`src/rtl/regfile_dump.sv`:
```
// regfile_dump: walks the register file through one read port and streams
// each captured register as an (address, data, last) beat on valid/ready.
// Data is captured into the holding register at the fetch edge, so later
// register-file writes do not disturb a beat that is already presented.

module regfile_dump #(
   parameter bit SKIP_X0  = 1'b1,
   parameter int LAST_REG = 31
) (
   input  logic        clk,
   input  logic        rst,
   input  logic        start,
   output logic        busy,
   output logic        done,
   output logic [4:0]  rd_addr,
   input  logic [31:0] rd_data,
   output logic        out_valid,
   input  logic        out_ready,
   output logic [4:0]  out_addr,
   output logic [31:0] out_data,
   output logic        out_last
);

   localparam logic [4:0] FIRST_IDX = (SKIP_X0 != 1'b0) ? 5'd1 : 5'd0;
   localparam logic [4:0] LAST_IDX  = 5'(LAST_REG);

   typedef enum logic [1:0] {
      IDLE    = 2'd0,
      FETCH   = 2'd1,
      SEND    = 2'd2,
      DONE_ST = 2'd3
   } state_t;

   state_t     state;
   logic [4:0] index;

   // The read port address is the index register itself, so it is glitch-free.
   assign rd_addr = index;

   // Dump sequencer: state, index and all registered beat/status outputs.
   always_ff @(posedge clk) begin
      if (rst) begin
         state     <= IDLE;
         index     <= FIRST_IDX;
         busy      <= 1'b0;
         done      <= 1'b0;
         out_valid <= 1'b0;
         out_last  <= 1'b0;
         out_data  <= 32'd0;
         out_addr  <= 5'd0;
      end else begin
         case (state)
            IDLE: begin
               done <= 1'b0;
               if (start) begin
                  state <= FETCH;
                  index <= FIRST_IDX;
                  busy  <= 1'b1;
               end else begin
                  state <= IDLE;
               end
            end
            FETCH: begin
               out_data  <= rd_data;
               out_addr  <= index;
               out_last  <= (index == LAST_IDX);
               out_valid <= 1'b1;
               state     <= SEND;
            end
            SEND: begin
               // Beat fields are left untouched until the consumer accepts.
               if (out_ready) begin
                  out_valid <= 1'b0;
                  if (out_last) begin
                     state <= DONE_ST;
                     busy  <= 1'b0;
                     done  <= 1'b1;
                  end else begin
                     index <= index + 5'd1;
                     state <= FETCH;
                  end
               end else begin
                  state <= SEND;
               end
            end
            DONE_ST: begin
               done  <= 1'b0;
               index <= FIRST_IDX;
               state <= IDLE;
            end
            default: begin
               state     <= IDLE;
               index     <= FIRST_IDX;
               busy      <= 1'b0;
               done      <= 1'b0;
               out_valid <= 1'b0;
            end
         endcase
      end
   end

   regfile_dump_chk #(
      .SKIP_X0  (SKIP_X0),
      .LAST_REG (LAST_REG)
   ) u_chk (
      .clk     (clk),
      .busy    (busy),
      .rd_addr (rd_addr)
   );

endmodule

// regfile_dump_chk: simulation-only sanity checks on the dump range.
module regfile_dump_chk #(
   parameter bit SKIP_X0  = 1'b1,
   parameter int LAST_REG = 31
) (
   input logic       clk,
   input logic       busy,
   input logic [4:0] rd_addr
);

   localparam int FIRST_INT = (SKIP_X0 != 1'b0) ? 1 : 0;

   // The range must be non-empty and the index must stay inside it while dumping.
   always @(posedge clk) begin
      assert (LAST_REG >= FIRST_INT && LAST_REG <= 31);
      if (busy) begin
         assert (int'(rd_addr) <= LAST_REG);
      end
   end

endmodule

```
`config.mk`:
```
export PLATFORM = asap7
export DESIGN_NAME = regfile_dump
export DESIGN_NICKNAME = d
export VERILOG_FILES = /design/src/rtl/regfile_dump.sv
export SDC_FILE = /design/constraint.sdc
export NUM_CORES = 1
export LEC_CHECK = 0
export BUFFER_PORTS_ARGS = -buffer_cell BUFx2_ASAP7_75t_R
export CAP_MARGIN = 40
export CORE_MARGIN = 0.5
export CORE_UTILIZATION = 49
export CORNER = WC
export CTS_BUF_LIST = BUFx8_ASAP7_75t_R
export DETAILED_ROUTE_END_ITERATION = 8
export GPL_TIMING_DRIVEN = 0
export PLACE_DENSITY = 0.8
export SYNTH_ARGS = -nofsm -noshare
export SYNTH_HDL_FRONTEND = slang
export SYNTH_SLANG_ARGS = --single-unit
```
`constraint.sdc`:
```
# times in ps, capacitances in fF
create_clock -name clk -period 340 [get_ports clk]
set_input_delay 68 -clock clk [delete_from_list [all_inputs] [get_ports clk]]
set_output_delay 68 -clock clk [all_outputs]
set_load 1 [all_outputs]
```
==> metrics list, run 1 <==
- Syn nets: just over 300
- Routed WL per cell: between 1.5 and 2 um
- The most critical setup path has its endpoint at out_data[22].
- The share of synthesized area in the top cell type comes to 0.403.
- Clock skew after layout: about 3.5 ps
* Avg Cell Area, Syn: 0.127 sq um
- Total of fill cells in the finished design: around 420
* Maximum clock frequency: about 3000 MHz
- In this run the static leakage power is approximately 670 nW.
* Average via count per standard cell: just over 6
* PortBufs: 80
* Drt initial violations: 45
- Worst flop-to-flop path startpoint: state[0]
* Most prevalent standard cell on the critical path: BUFx6f
- The share of the Yosys chip area taken by registers is 0.403.
- In this run the count of I/O pins placed on the die edge is 82.
- Setup slack on the worst flop-to-flop path: approximately 9.5 ps
- Cell count of the worst reg-to-reg path: 5
- Worst hold path depth: 2
* Hold path startpoint: rst
- Register bit count reported by yosys: 48
* Post-synthesis instance total: about 270
- Post-route standard cell area excluding fillers: around 44 sq um
- Dominant synthesized flop cell: DFFHQNx1
- Share of the clock period used by the worst path: 0.972
- Critical path class: register to register
- Dpl cell area: roughly 42 sq um
- From bottom edge to top edge, the die measures 9.42 um.
- In this run the standard cell core region covers 70.1 sq um.
* Fraction of final layout cells with drive strength greater than 1: 0.555
- On the worst path, the slowest cell contributes a delay of roughly 110 ps.
- The netlist uses 30 different library cells.
- Reg clk slew, reported paths: about 25 ps
- Worst Path Max Fanout: 10
- Max-cap violations in this run came to 0.
- HPWL after detailed placement: between 400 and 500 um
- Detailed-router iteration count before antenna repair: 4
- For this run, the number of Yosys warnings is 1.
* Capture point of the worst reg-to-reg path: out_data[22]
- Once placement completed, the tool counted placed cells totaling slightly above 400.
* Pin count of the biggest net entering global routing: 14
- In the routed design, unresolved DRC markers number 0.
* Synth top cells by count: 48 x DFFHQNx1, 48 x INVx1, 39 x OA211x2, 35 x OR3x1, 21 x BUFx2
* Max-slew violation total from the final report: 0
- For this configuration, the core starts out at a cell density of 0.496.
- Maximum clock insertion buffer count: 2
* Worst-path cell with the longest stage delay: DFFHQNx1
- For this design, the CTS-stage hold fixing added 0 buffers.
- The worst pin sits at a relative slew slack of 0.726.
* Run status: complete, no violations
* Critical path, cell by cell: BUFx6f > BUFx3 > OR3x1 > OA211x2 > BUFx6f
- Number of endpoints failing setup at the final stage: 0
* CTS H-tree depth: 2
- Horizontal extent of the die: 9.42 um
- Worst ir drop on vdd: 2.42 mV
* Data required, critical path: between 400 and 500 ps
* Type of element capturing the critical path: register
- The detail route stage leaves a number of antenna-violating nets equal to 0.
- Excluding fillers, the count of instances in the completed layout stands at between 400 and 500.
- The congestion estimate from routability-driven global placement came to around 0.5.
* First-pass GRT wire length: 1.07 mm
- CTS tree: built
* Antenna diode count: 0
- Final Critical Period: 330 ps
- The floorplan step defined a die boundary enclosing 88.8 sq um.
- Root buf cell: BUFx8
- For this run, the total global-route usage over all layers was measured as 0.0930.
- At the pin with the least slew margin, the transition time is slightly below 90 ps.
* Async S/R FF share, synth: 0
- Crit. Startpoint: state[0]
* Cell area after technology mapping: about 35 sq um
- Biggest area contributors in the synthesized netlist: DFFHQNx1 40%, OA211x2 13%, OR3x1 8.8%
- The final hold violation count is 0.
* Biggest area consumer among synthesized cells: DFFHQNx1
- RSZ-0062 raised after global routing: false
* Data arrival time of the critical path: 396 ps
- The clock net in this run drives a total of 48 sinks.
- Critical Path Source Type: register
* Worst-Skew Late Latency: just under 70 ps
* DR vias: approximately 2600
* Final #Nets: approximately 400
* Final total negative setup slack: 0 ps
* Via count of the first global-routing pass: between 2000 and 3000
- The floorplan has 31 rows.
* Number of buffers created by CTS: 5
- Power per unit of standard cell area: 6990 mW/mm^2
- Classification of the worst-slack hold path: input port to register
- Once layout is complete, the utilization of the core stands at 0.627.
* Remaining global-route overflow: 0
* Area Growth Syn to Fin: 26.4%
- Total Wirelength: between 600 and 700 um
-- cell families (layout without fill, tap and decap cells) --
logic type / count (synthesis) / count (layout) / synth area share
flops: 48 / 48 / 0.403
simple gates: 54 / 54 / 0.142
buf+inv: 108 / 201 / 0.245
compound gates: 63 / 63 / 0.210
-- area by class of cell --
class                      instances  area, sq um  share of cell area
sequential                        48         14.0               0.319
timing repair buffer              86         6.28               0.143
buffer                            57         6.23               0.142
tap                               62         1.81              0.0411
clock inverter                     2        0.102             0.00232
multi-input combinational        117         12.3               0.281
clock buffer                       5        0.875              0.0199
inverter                          51         2.30              0.0524
-- metrics by stage --
stage | power, mW | worst slack, ps | hold slack [ps]
floorplan | 0.209 | 13.4 | 91.8
global placement | 0.228 | -9.24 | 95.9
detailed placement | 0.229 | -9.55 | 97.1
CTS | 0.308 | 8.54 | 23.8
global route | 0.316 | 2.40 | 26.3
finish | 0.307 | 9.54 | 25.5
-- cell usage in the layout (no fill, tap or decap), drive strengths merged --
cell type	n
AND2	6
AND3	3
AND5	2
AO21	12
AO221	4
AO32	1
AOI21	1
AOI22	1
AOI221	1
BUF	148
DFFHQN	48
INV	53
NAND2	3
NOR2	3
NOR3	1
OA21	2
OA211	39
OA31	1
OAI21	1
OR2	1
OR3	35
-- where the power goes --
group | leakage (nW) | switching [mW] | total [mW] | internal [mW]
logic | 522 | 0.0297 | 0.0763 | 0.0461
registers | 130 | 0.00344 | 0.150 | 0.146
clock network | 17.6 | 0.0408 | 0.0811 | 0.0403
-- layer usage --
metal	vias to the layer above	wire length, um	track usage
M1	1056	-	-
M2	1353	249	0.206
M3	175	302	0.186
M4	49	64	0.0271
M5	0	30	0.0326
M6	0	0	0
M7	-	0	0
-- sequential cells by signal, indices dropped and copies added (netlist names) --
register	flops
busy	1
out_addr	5
out_data	32
state	2
out_last	1
rd_addr	5
out_valid	1
done	1
-- worst min-delay path by stage --
stage | endpoint
after global routing | out_last
after floorplan | busy
final | out_last
after CTS | out_last
after detailed placement | busy
after global placement | busy
-- worst max-delay path: cells and delay by family, from the launching register on --
family,cells,cell delay (ps)
AOI/OAI and AO/OA,1,56
buffers and inverters,3,113
DFF,1,110
and+or+nand+nor,1,46
-- timing repair --
item | in CTS | in global routing
cloned | 0 | 1
setup endpoints to repair | 10 | 8
gates resized for setup | 0 | 1
setup buffers | 4 | 1
(Power assumes the default switching activity.)
==> run 2, diff against run 1 <==
CORE_UTILIZATION = 53   (was 49)
PLACE_DENSITY = 0.82   (was 0.8)
clock period = 428 ps   (was 340 ps; I/O delays follow)
==> run 2 against run 1 <==
Against the previous run: non-clock buffer count is 6 lower; clock power decreased by 21%; fmax down 4.0%; register-to-register slack improved by 74 ps; first-iteration DRC count down 11%; worst hold slack improved by 17 ps; die area is 6.8% lower; critical path type unchanged; largest power group unchanged; final area shrank 1.6%.
==> metrics list, run 2 (synthesis gave the netlist of run 1 again) <==
- The startpoint identified for the worst register-to-register timing path is state[0].
- The power density over cell area came to 5590 mW/mm^2 (-20%).
- The arrival time of the worst setup path was 399 ps (+4 ps).
* Critical Path Source Type: register
- The count of vias placed by the detailed router came to 2504 (-4.9%).
- The number of cells after detailed placement is 411 (-0.96%).
* CP peak stage delay: 112 ps (+2 ps)
- Count of unresolved DRC violations after routing: 0 (unchanged)
- Wire length on M3: 271 um (-10%)
- Average via count per standard cell: 6.00 (-2.4%)
- In the layout the commonest cells are 101 x BUFx2, 48 x INVx1, 48 x DFFHQNx1.
- The endpoint identified for the worst register-to-register timing path is out_data[28].
* Final Critical Period: 344 ps (+13.9 ps)
* Rel. slew slack: 0.705 (-0.0205)
- ANT nets after route: 0 (unchanged)
- The register with the most flip-flops in the final layout is out_data.
- Worst-Skew Late Latency: 69 ps (about the same)
* Remaining global-route overflow: 0 (unchanged)
- The slew of the pin with the lowest slew margin was 94.3 ps (+6.56 ps).
* Fraction of final layout cells with drive strength greater than 1: 0.549 (-0.00590)
- The worst hold path terminates at out_last.
- Total Wirelength: 609 um (-5.7%)
* Worst ir drop on vdd: 1.58 mV (-35%)
* Hold buffer count at cts: 0 (unchanged)
* Run status: complete, no violations
- The worst hold path depth came to 2 (unchanged).
- Horizontal extent of the die: 9.10 um (-3.4%)
- CTS H-tree depth: 2 (unchanged)
* Area Growth Syn to Fin: 24.4%
- Setup repair after global routing left no endpoint under its margin.
- Hold path startpoint: rst
* Overall die height: 9.10 um (-3.4%)
* Effective utilization at floorplan: 0.552 (+0.0556)
* Root buf cell: BUFx8
* Detailed-router iteration count before antenna repair: 4 (unchanged)
- The setup slack on the worst flop-to-flop path was 84 ps (+74 ps).
* Number of endpoints failing setup at the final stage: 0 (unchanged)
- Gates resized, CTS repair: 0 (unchanged)
- The total clock sinks was 48 (unchanged).
* Critical path class: register to register
- Total of fill cells in the finished design: 358 (-14%)
* HPWL after detailed placement: 456 um (-5.2%)
- Maximum clock insertion buffer count: 2 (unchanged)
* M4 wire length: 67 um (+4.7%)
* Max-slew violation total from the final report: 0 (unchanged)
- TritonCTS built the clock tree.
- Pin count of the biggest net entering global routing: 14 (unchanged)
* Most common library cell in the layout ignoring fill and taps: BUFx2
* Flip-flop count of the largest register after layout: 32 (unchanged)
- The final setup skew was 4.09 ps (+0.599 ps).
* Standard cell core area: 63.0 sq um (-10%)
- STA classifies the critical path endpoint as a register.
* Routed WL per cell: 1.46 um (-3.2%)
* Leakage: 659 nW (-1.5%)
* Reg clk slew, reported paths: 26 ps (about the same)
- The full die area came to 82.8 sq um (-6.8%).
* Max-capacitance violation count: 0 (unchanged)
* Share of the clock period used by the worst path: 0.804 (-0.167)
- Total track usage: 0.0945 (+0.00148)
- Number of cells in the finished layout apart from fillers: 417 (-2.6%)
* Number of buffers created by CTS: 5 (unchanged)
* Multi-input gate area: 12.2 sq um (-0.83%)
- For this design, the slowest cell found on the critical path is DFFHQNx1.
- Data required, critical path: 483 ps (+78 ps)
* Count of standard-cell rows: 29 (-6.5%)
- Routability cong.: 0.528 (+3.6%)
* Total routed wire length on the M2 layer: 245 um (-1.6%)
* Maximum clock frequency: 2900 MHz (-4.0%)
- Critical path, cell by cell: INVx3 > AND2x4 > BUFx2 > OA211x2 > BUFx6f
* Antenna diode count: 0 (unchanged)
- Classification of the worst-slack hold path: input port to register
- Final #Nets: 396 (-1.5%)
- The post-CTS setup buffer count is 0 (-4).
* Footprint of the flip-flops and latches: 14.0 sq um (unchanged)
* Post-Route Utilization: 0.686 (+0.0592)
* Final total negative setup slack: 0 ps (unchanged)
- The total power of the final layout was 242 uW (-21%).
* Io pins: 82 (unchanged)
* Cell count of the worst reg-to-reg path: 5 (unchanged)
- The number of DRC violations after detailed-routing iteration 0 came to 40 (-11%).
- The wire length of the first global-routing pass was 991 um (-7.7%).
- PortBufs: 80 (unchanged)
* Final count of hold timing violations: 0 (unchanged)
- Worst Path Max Fanout: 10 (unchanged)
- Via count of the first global-routing pass: 2372 (-8.0%)
-- run 2: layout make-up --
type,instances,area share
buffer,57,0.144
clock inverter,1,0.00169
multi-input combinational,117,0.283
sequential,48,0.324
timing repair buffer,80,0.135
tap,58,0.0391
clock buffer,5,0.0202
inverter,51,0.0533
-- run 2: through the flow --
| step | setup WS, ps | instance area (sq um) | hold WS, ps |
|---|---|---|---|
| after floorplan | 101 | 34.8 | 91.8 |
| after global placement | 81.1 | 42.3 | 95.9 |
| after detailed placement | 79.6 | 42.3 | 96.0 |
| after CTS | 83.7 | 43.2 | 40.7 |
| after global routing | 74.9 | 43.2 | 39.7 |
| final | 83.7 | 43.2 | 42.3 |
-- run 2: worst max-delay path by stage --
| stage | start | to |
|---|---|---|
| after floorplan | state[1] | rd_addr[3] |
| after global placement | state[0] | out_data[24] |
| after detailed placement | state[0] | out_data[28] |
| after CTS | state[0] | out_data[27] |
| after global routing | state[0] | out_data[28] |
| final | state[0] | out_data[28] |
-- run 2: where the power goes --
part | total [mW] | internal, mW | switching (mW)
clock | 0.0637 | 0.0320 | 0.0317
combinational | 0.0592 | 0.0358 | 0.0230
sequential | 0.119 | 0.116 | 0.00288
-- run 2: worst max-delay path, delay by kind of cell, from the launching register on --
family                 cells  cell delay [ps]
AO/OA/AOI/OAI              1               52
buffers and inverters      3              119
flip-flops                 1              112
AND/OR/NAND/NOR            1               45
-- run 2: metal layers --
layer	GRT usage	vias to the layer above	part of all wire
M1	-	1043	-
M2	0.225	1252	0.40
M3	0.182	172	0.44
M4	0.0232	37	0.11
M5	0.0295	0	0.041
M6	0	0	0
M7	0	-	0
==> run 3, diff against run 2 <==
CORE_UTILIZATION = 49   (was 53)
PLACE_DENSITY = 0.8   (was 0.82)
clock period = 290 ps   (was 428 ps; I/O delays follow)
==> run 3 against run 2 <==
Against the previous run: the run now ends with setup timing unresolved; sequential power rose by 47%; fmax is 9.6% higher; register-to-register slack worse by 110 ps; final cell count is 2.9% higher; flip-flop and latch count did not move; global-route usage grew 0.45 points.
==> metrics list, run 3 (synthesis gave the netlist of run 1 again) <==
* Total of fill cells in the finished design: 397 (+11%)
- The arrival time of the worst setup path is 384 ps (-15 ps).
- The cell family contributing the most delay on the critical path is buffers and inverters.
- Routability cong.: 0.544 (+3.0%)
- Count of unresolved DRC violations after routing: 0 (unchanged)
- The max-capacitance violation count came to 0 (unchanged).
- The area growth from synthesis to layout is 32.2%.
- The number of endpoints failing setup at the final stage is 42 (+42).
* CTS tree: built
- The number of standard cells in the final layout excluding fillers came to 429 (+2.9%).
* CP peak stage delay: 96 ps (-17 ps)
- Worst-Margin Slew: 61.9 ps (-32.4 ps)
* Violated checks: setup timing
- Average via count per standard cell: 6.22 (+3.6%)
* Max-slew violation total from the final report: 0 (unchanged)
* Rel. slew slack: 0.807 (+0.101)
- Pin count of the biggest net entering global routing: 16 (+2)
- The buffer depth of the longest clock path is 2 (unchanged).
- Worst Path Max Fanout: 5 (-5)
* Power per unit of standard cell area: 8270 mW/mm^2 (+48%)
- The smallest setup slack after layout is -24.0 ps (-108 ps).
- Routed WL per cell: 1.69 um (+16%)
- In the layout the commonest cells are 102 x BUFx2, 48 x DFFHQNx1, 44 x INVx1.
- Number of instances in the placed design: 415 (+0.97%)
- The aggregate global routing overflow is 0 (unchanged).
- Setup repair after global routing could not meet its margin everywhere.
* Reg clk slew, reported paths: 27 ps (about the same)
- ANT nets after route: 0 (unchanged)
* Via count of the first global-routing pass: 2599 (+9.6%)
- Cell count of the worst reg-to-reg path: 6 (+1)
- Final #Nets: 402 (+1.5%)
* PortBufs: 80 (unchanged)
- Antenna diode count: 0 (unchanged)
- The aggregate global-route resource usage was 0.0990 (+0.00450).
* Run status: finished with violations
- Io pins: 82 (unchanged)
- The cell area reported after detailed placement was 42.7 sq um (+0.86%).
- Critical path, cell by cell: BUFx3 > INVx4 > BUFx3 > AO21x1 > OA211x2 > BUFx2
* HPWL after detailed placement: 476 um (+4.3%)
* Count of standard-cell rows: 31 (+6.9%)
- The number of detailed-routing iterations run before antenna repair was 2 (-2).
* Final Critical Period: 314 ps (-30.3 ps)
- Share of the clock period used by the worst path: 1.08 (+0.278)
- Post-route standard cell area excluding fillers: 46.0 sq um (+6.3%)
- The count of vias placed by the detailed router is 2670 (+6.6%).
- Maximum clock frequency: 3180 MHz (+9.6%)
* Data required, critical path: 360 ps (-123 ps)
- The highest ir drop seen on vdd was 2.71 mV (+72%).
- The height of the die came to 9.42 um (+3.6%).
- Flip-flop count of the largest register after layout: 32 (unchanged)
- The overall die width was 9.42 um (+3.6%).
* Most common library cell in the layout ignoring fill and taps: BUFx2
- Leakage: 711 nW (+7.9%)
* Number of buffers created by CTS: 5 (unchanged)
- The starting utilization of the core area is 0.496 (-0.0556).
- Worst-path cell with the longest stage delay: DFFHQNx1
- The share of final-layout standard cells stronger than drive strength 1 came to 0.580 (+0.0316).
- The number of DRC violations after detailed-routing iteration 0 was 67 (+68%).
* Type of element capturing the critical path: register
- The worst hold path depth was 2 (unchanged).
* Final count of hold timing violations: 0 (unchanged)
- The total power of the final layout came to 380 uW (+57%).
* Buf+Inv Stages, Crit Path: 4 (+1)
- The final setup skew is 3.89 ps (-0.199 ps).
- Most prevalent standard cell on the critical path: BUFx3
* Classification of the worst-slack hold path: input port to register
- Total Wirelength: 727 um (+19%)
* Area enclosed by the die boundary: 88.8 sq um (+7.2%)
* Critical Path Source Type: register
- Worst-Skew Late Latency: 70 ps (about the same)
- The area of the core region is 70.1 sq um (+11%).
- The total clock sinks came to 48 (unchanged).
- CTS H-tree depth: 2 (unchanged)
- The number of hold buffers added after cts was 0 (unchanged).
- The wire length of the first global-routing pass was 1.12 mm (+13%).
* Root buf cell: BUFx8
- Final total negative setup slack: -424 ps (-424 ps)
* Critical path class: register to register
- The path length in cells of the critical path came to 6 (+1).
* Largest Register: out_data
-- run 3: cell types whose count changed in the layout (fill, tap and decap cells not counted), sizes merged --
cell,delta
BUF,+6
AND2,+1
INV,+1
-- run 3: stage by stage --
step           hold slack (ps)   util  setup WS [ps]
3_3_place_gp              89.5  0.609          -47.3
4_1_cts                   12.4  0.671          -26.1
2_1_floorplan             83.8      -          -28.9
6_report                  13.4  0.656          -24.0
3_5_place_dp              90.9  0.609          -48.9
5_1_grt                   11.9  0.656          -29.6
-- run 3: worst reg2reg max path: cells and delay by family (launching register included) --
kind | cells | stage delay, ps
DFF | 1 | 96
buffers and inverters | 4 | 132
AOI/OAI and AO/OA | 2 | 86
-- run 3: worst paths after layout --
path                                from           to  slack [ps]
worst min-delay path                 rst     out_last          13
worst max-delay path            state[0]  out_addr[0]         -24
worst max register to register  state[0]  out_addr[0]         -24
worst min register to register      busy         busy         100
-- run 3: per-layer routing --
layer	track usage	share of wire	wire length [um]
M2	0.219	0.39	283
M3	0.201	0.49	357
M5	0.0301	0.034	25
M7	0	0	0
M6	0	0	0
M4	0.0294	0.083	60
-- run 3: layout make-up --
| type | instances | area [sq um] | area share |
|---|---|---|---|
| well taps | 62 | 1.81 | 0.0393 |
| repair buffers | 117 | 9.87 | 0.215 |
| multi-input cells | 118 | 13.0 | 0.284 |
| flip-flops and latches | 48 | 14.0 | 0.305 |
| clock inverters | 2 | 0.175 | 0.00381 |
| plain buffers | 25 | 3.63 | 0.0790 |
| clock buffers | 6 | 1.05 | 0.0228 |
| inverters | 51 | 2.39 | 0.0520 |
-- run 3: what timing repair did --
action / 4_1_cts / 5_1_grt
setup buffers: 23 / 9
endpoints found under the setup margin: 52 / 52
cloned: 4 / 4
pin swaps: 10 / 26
resized for setup: 39 / 27
-- run 3: report_power, final --
group / total, mW / internal [mW] / switching [mW]
Clock: 0.111 / 0.0580 / 0.0526
Sequential: 0.175 / 0.171 / 0.00375
Combinational: 0.0945 / 0.0564 / 0.0375
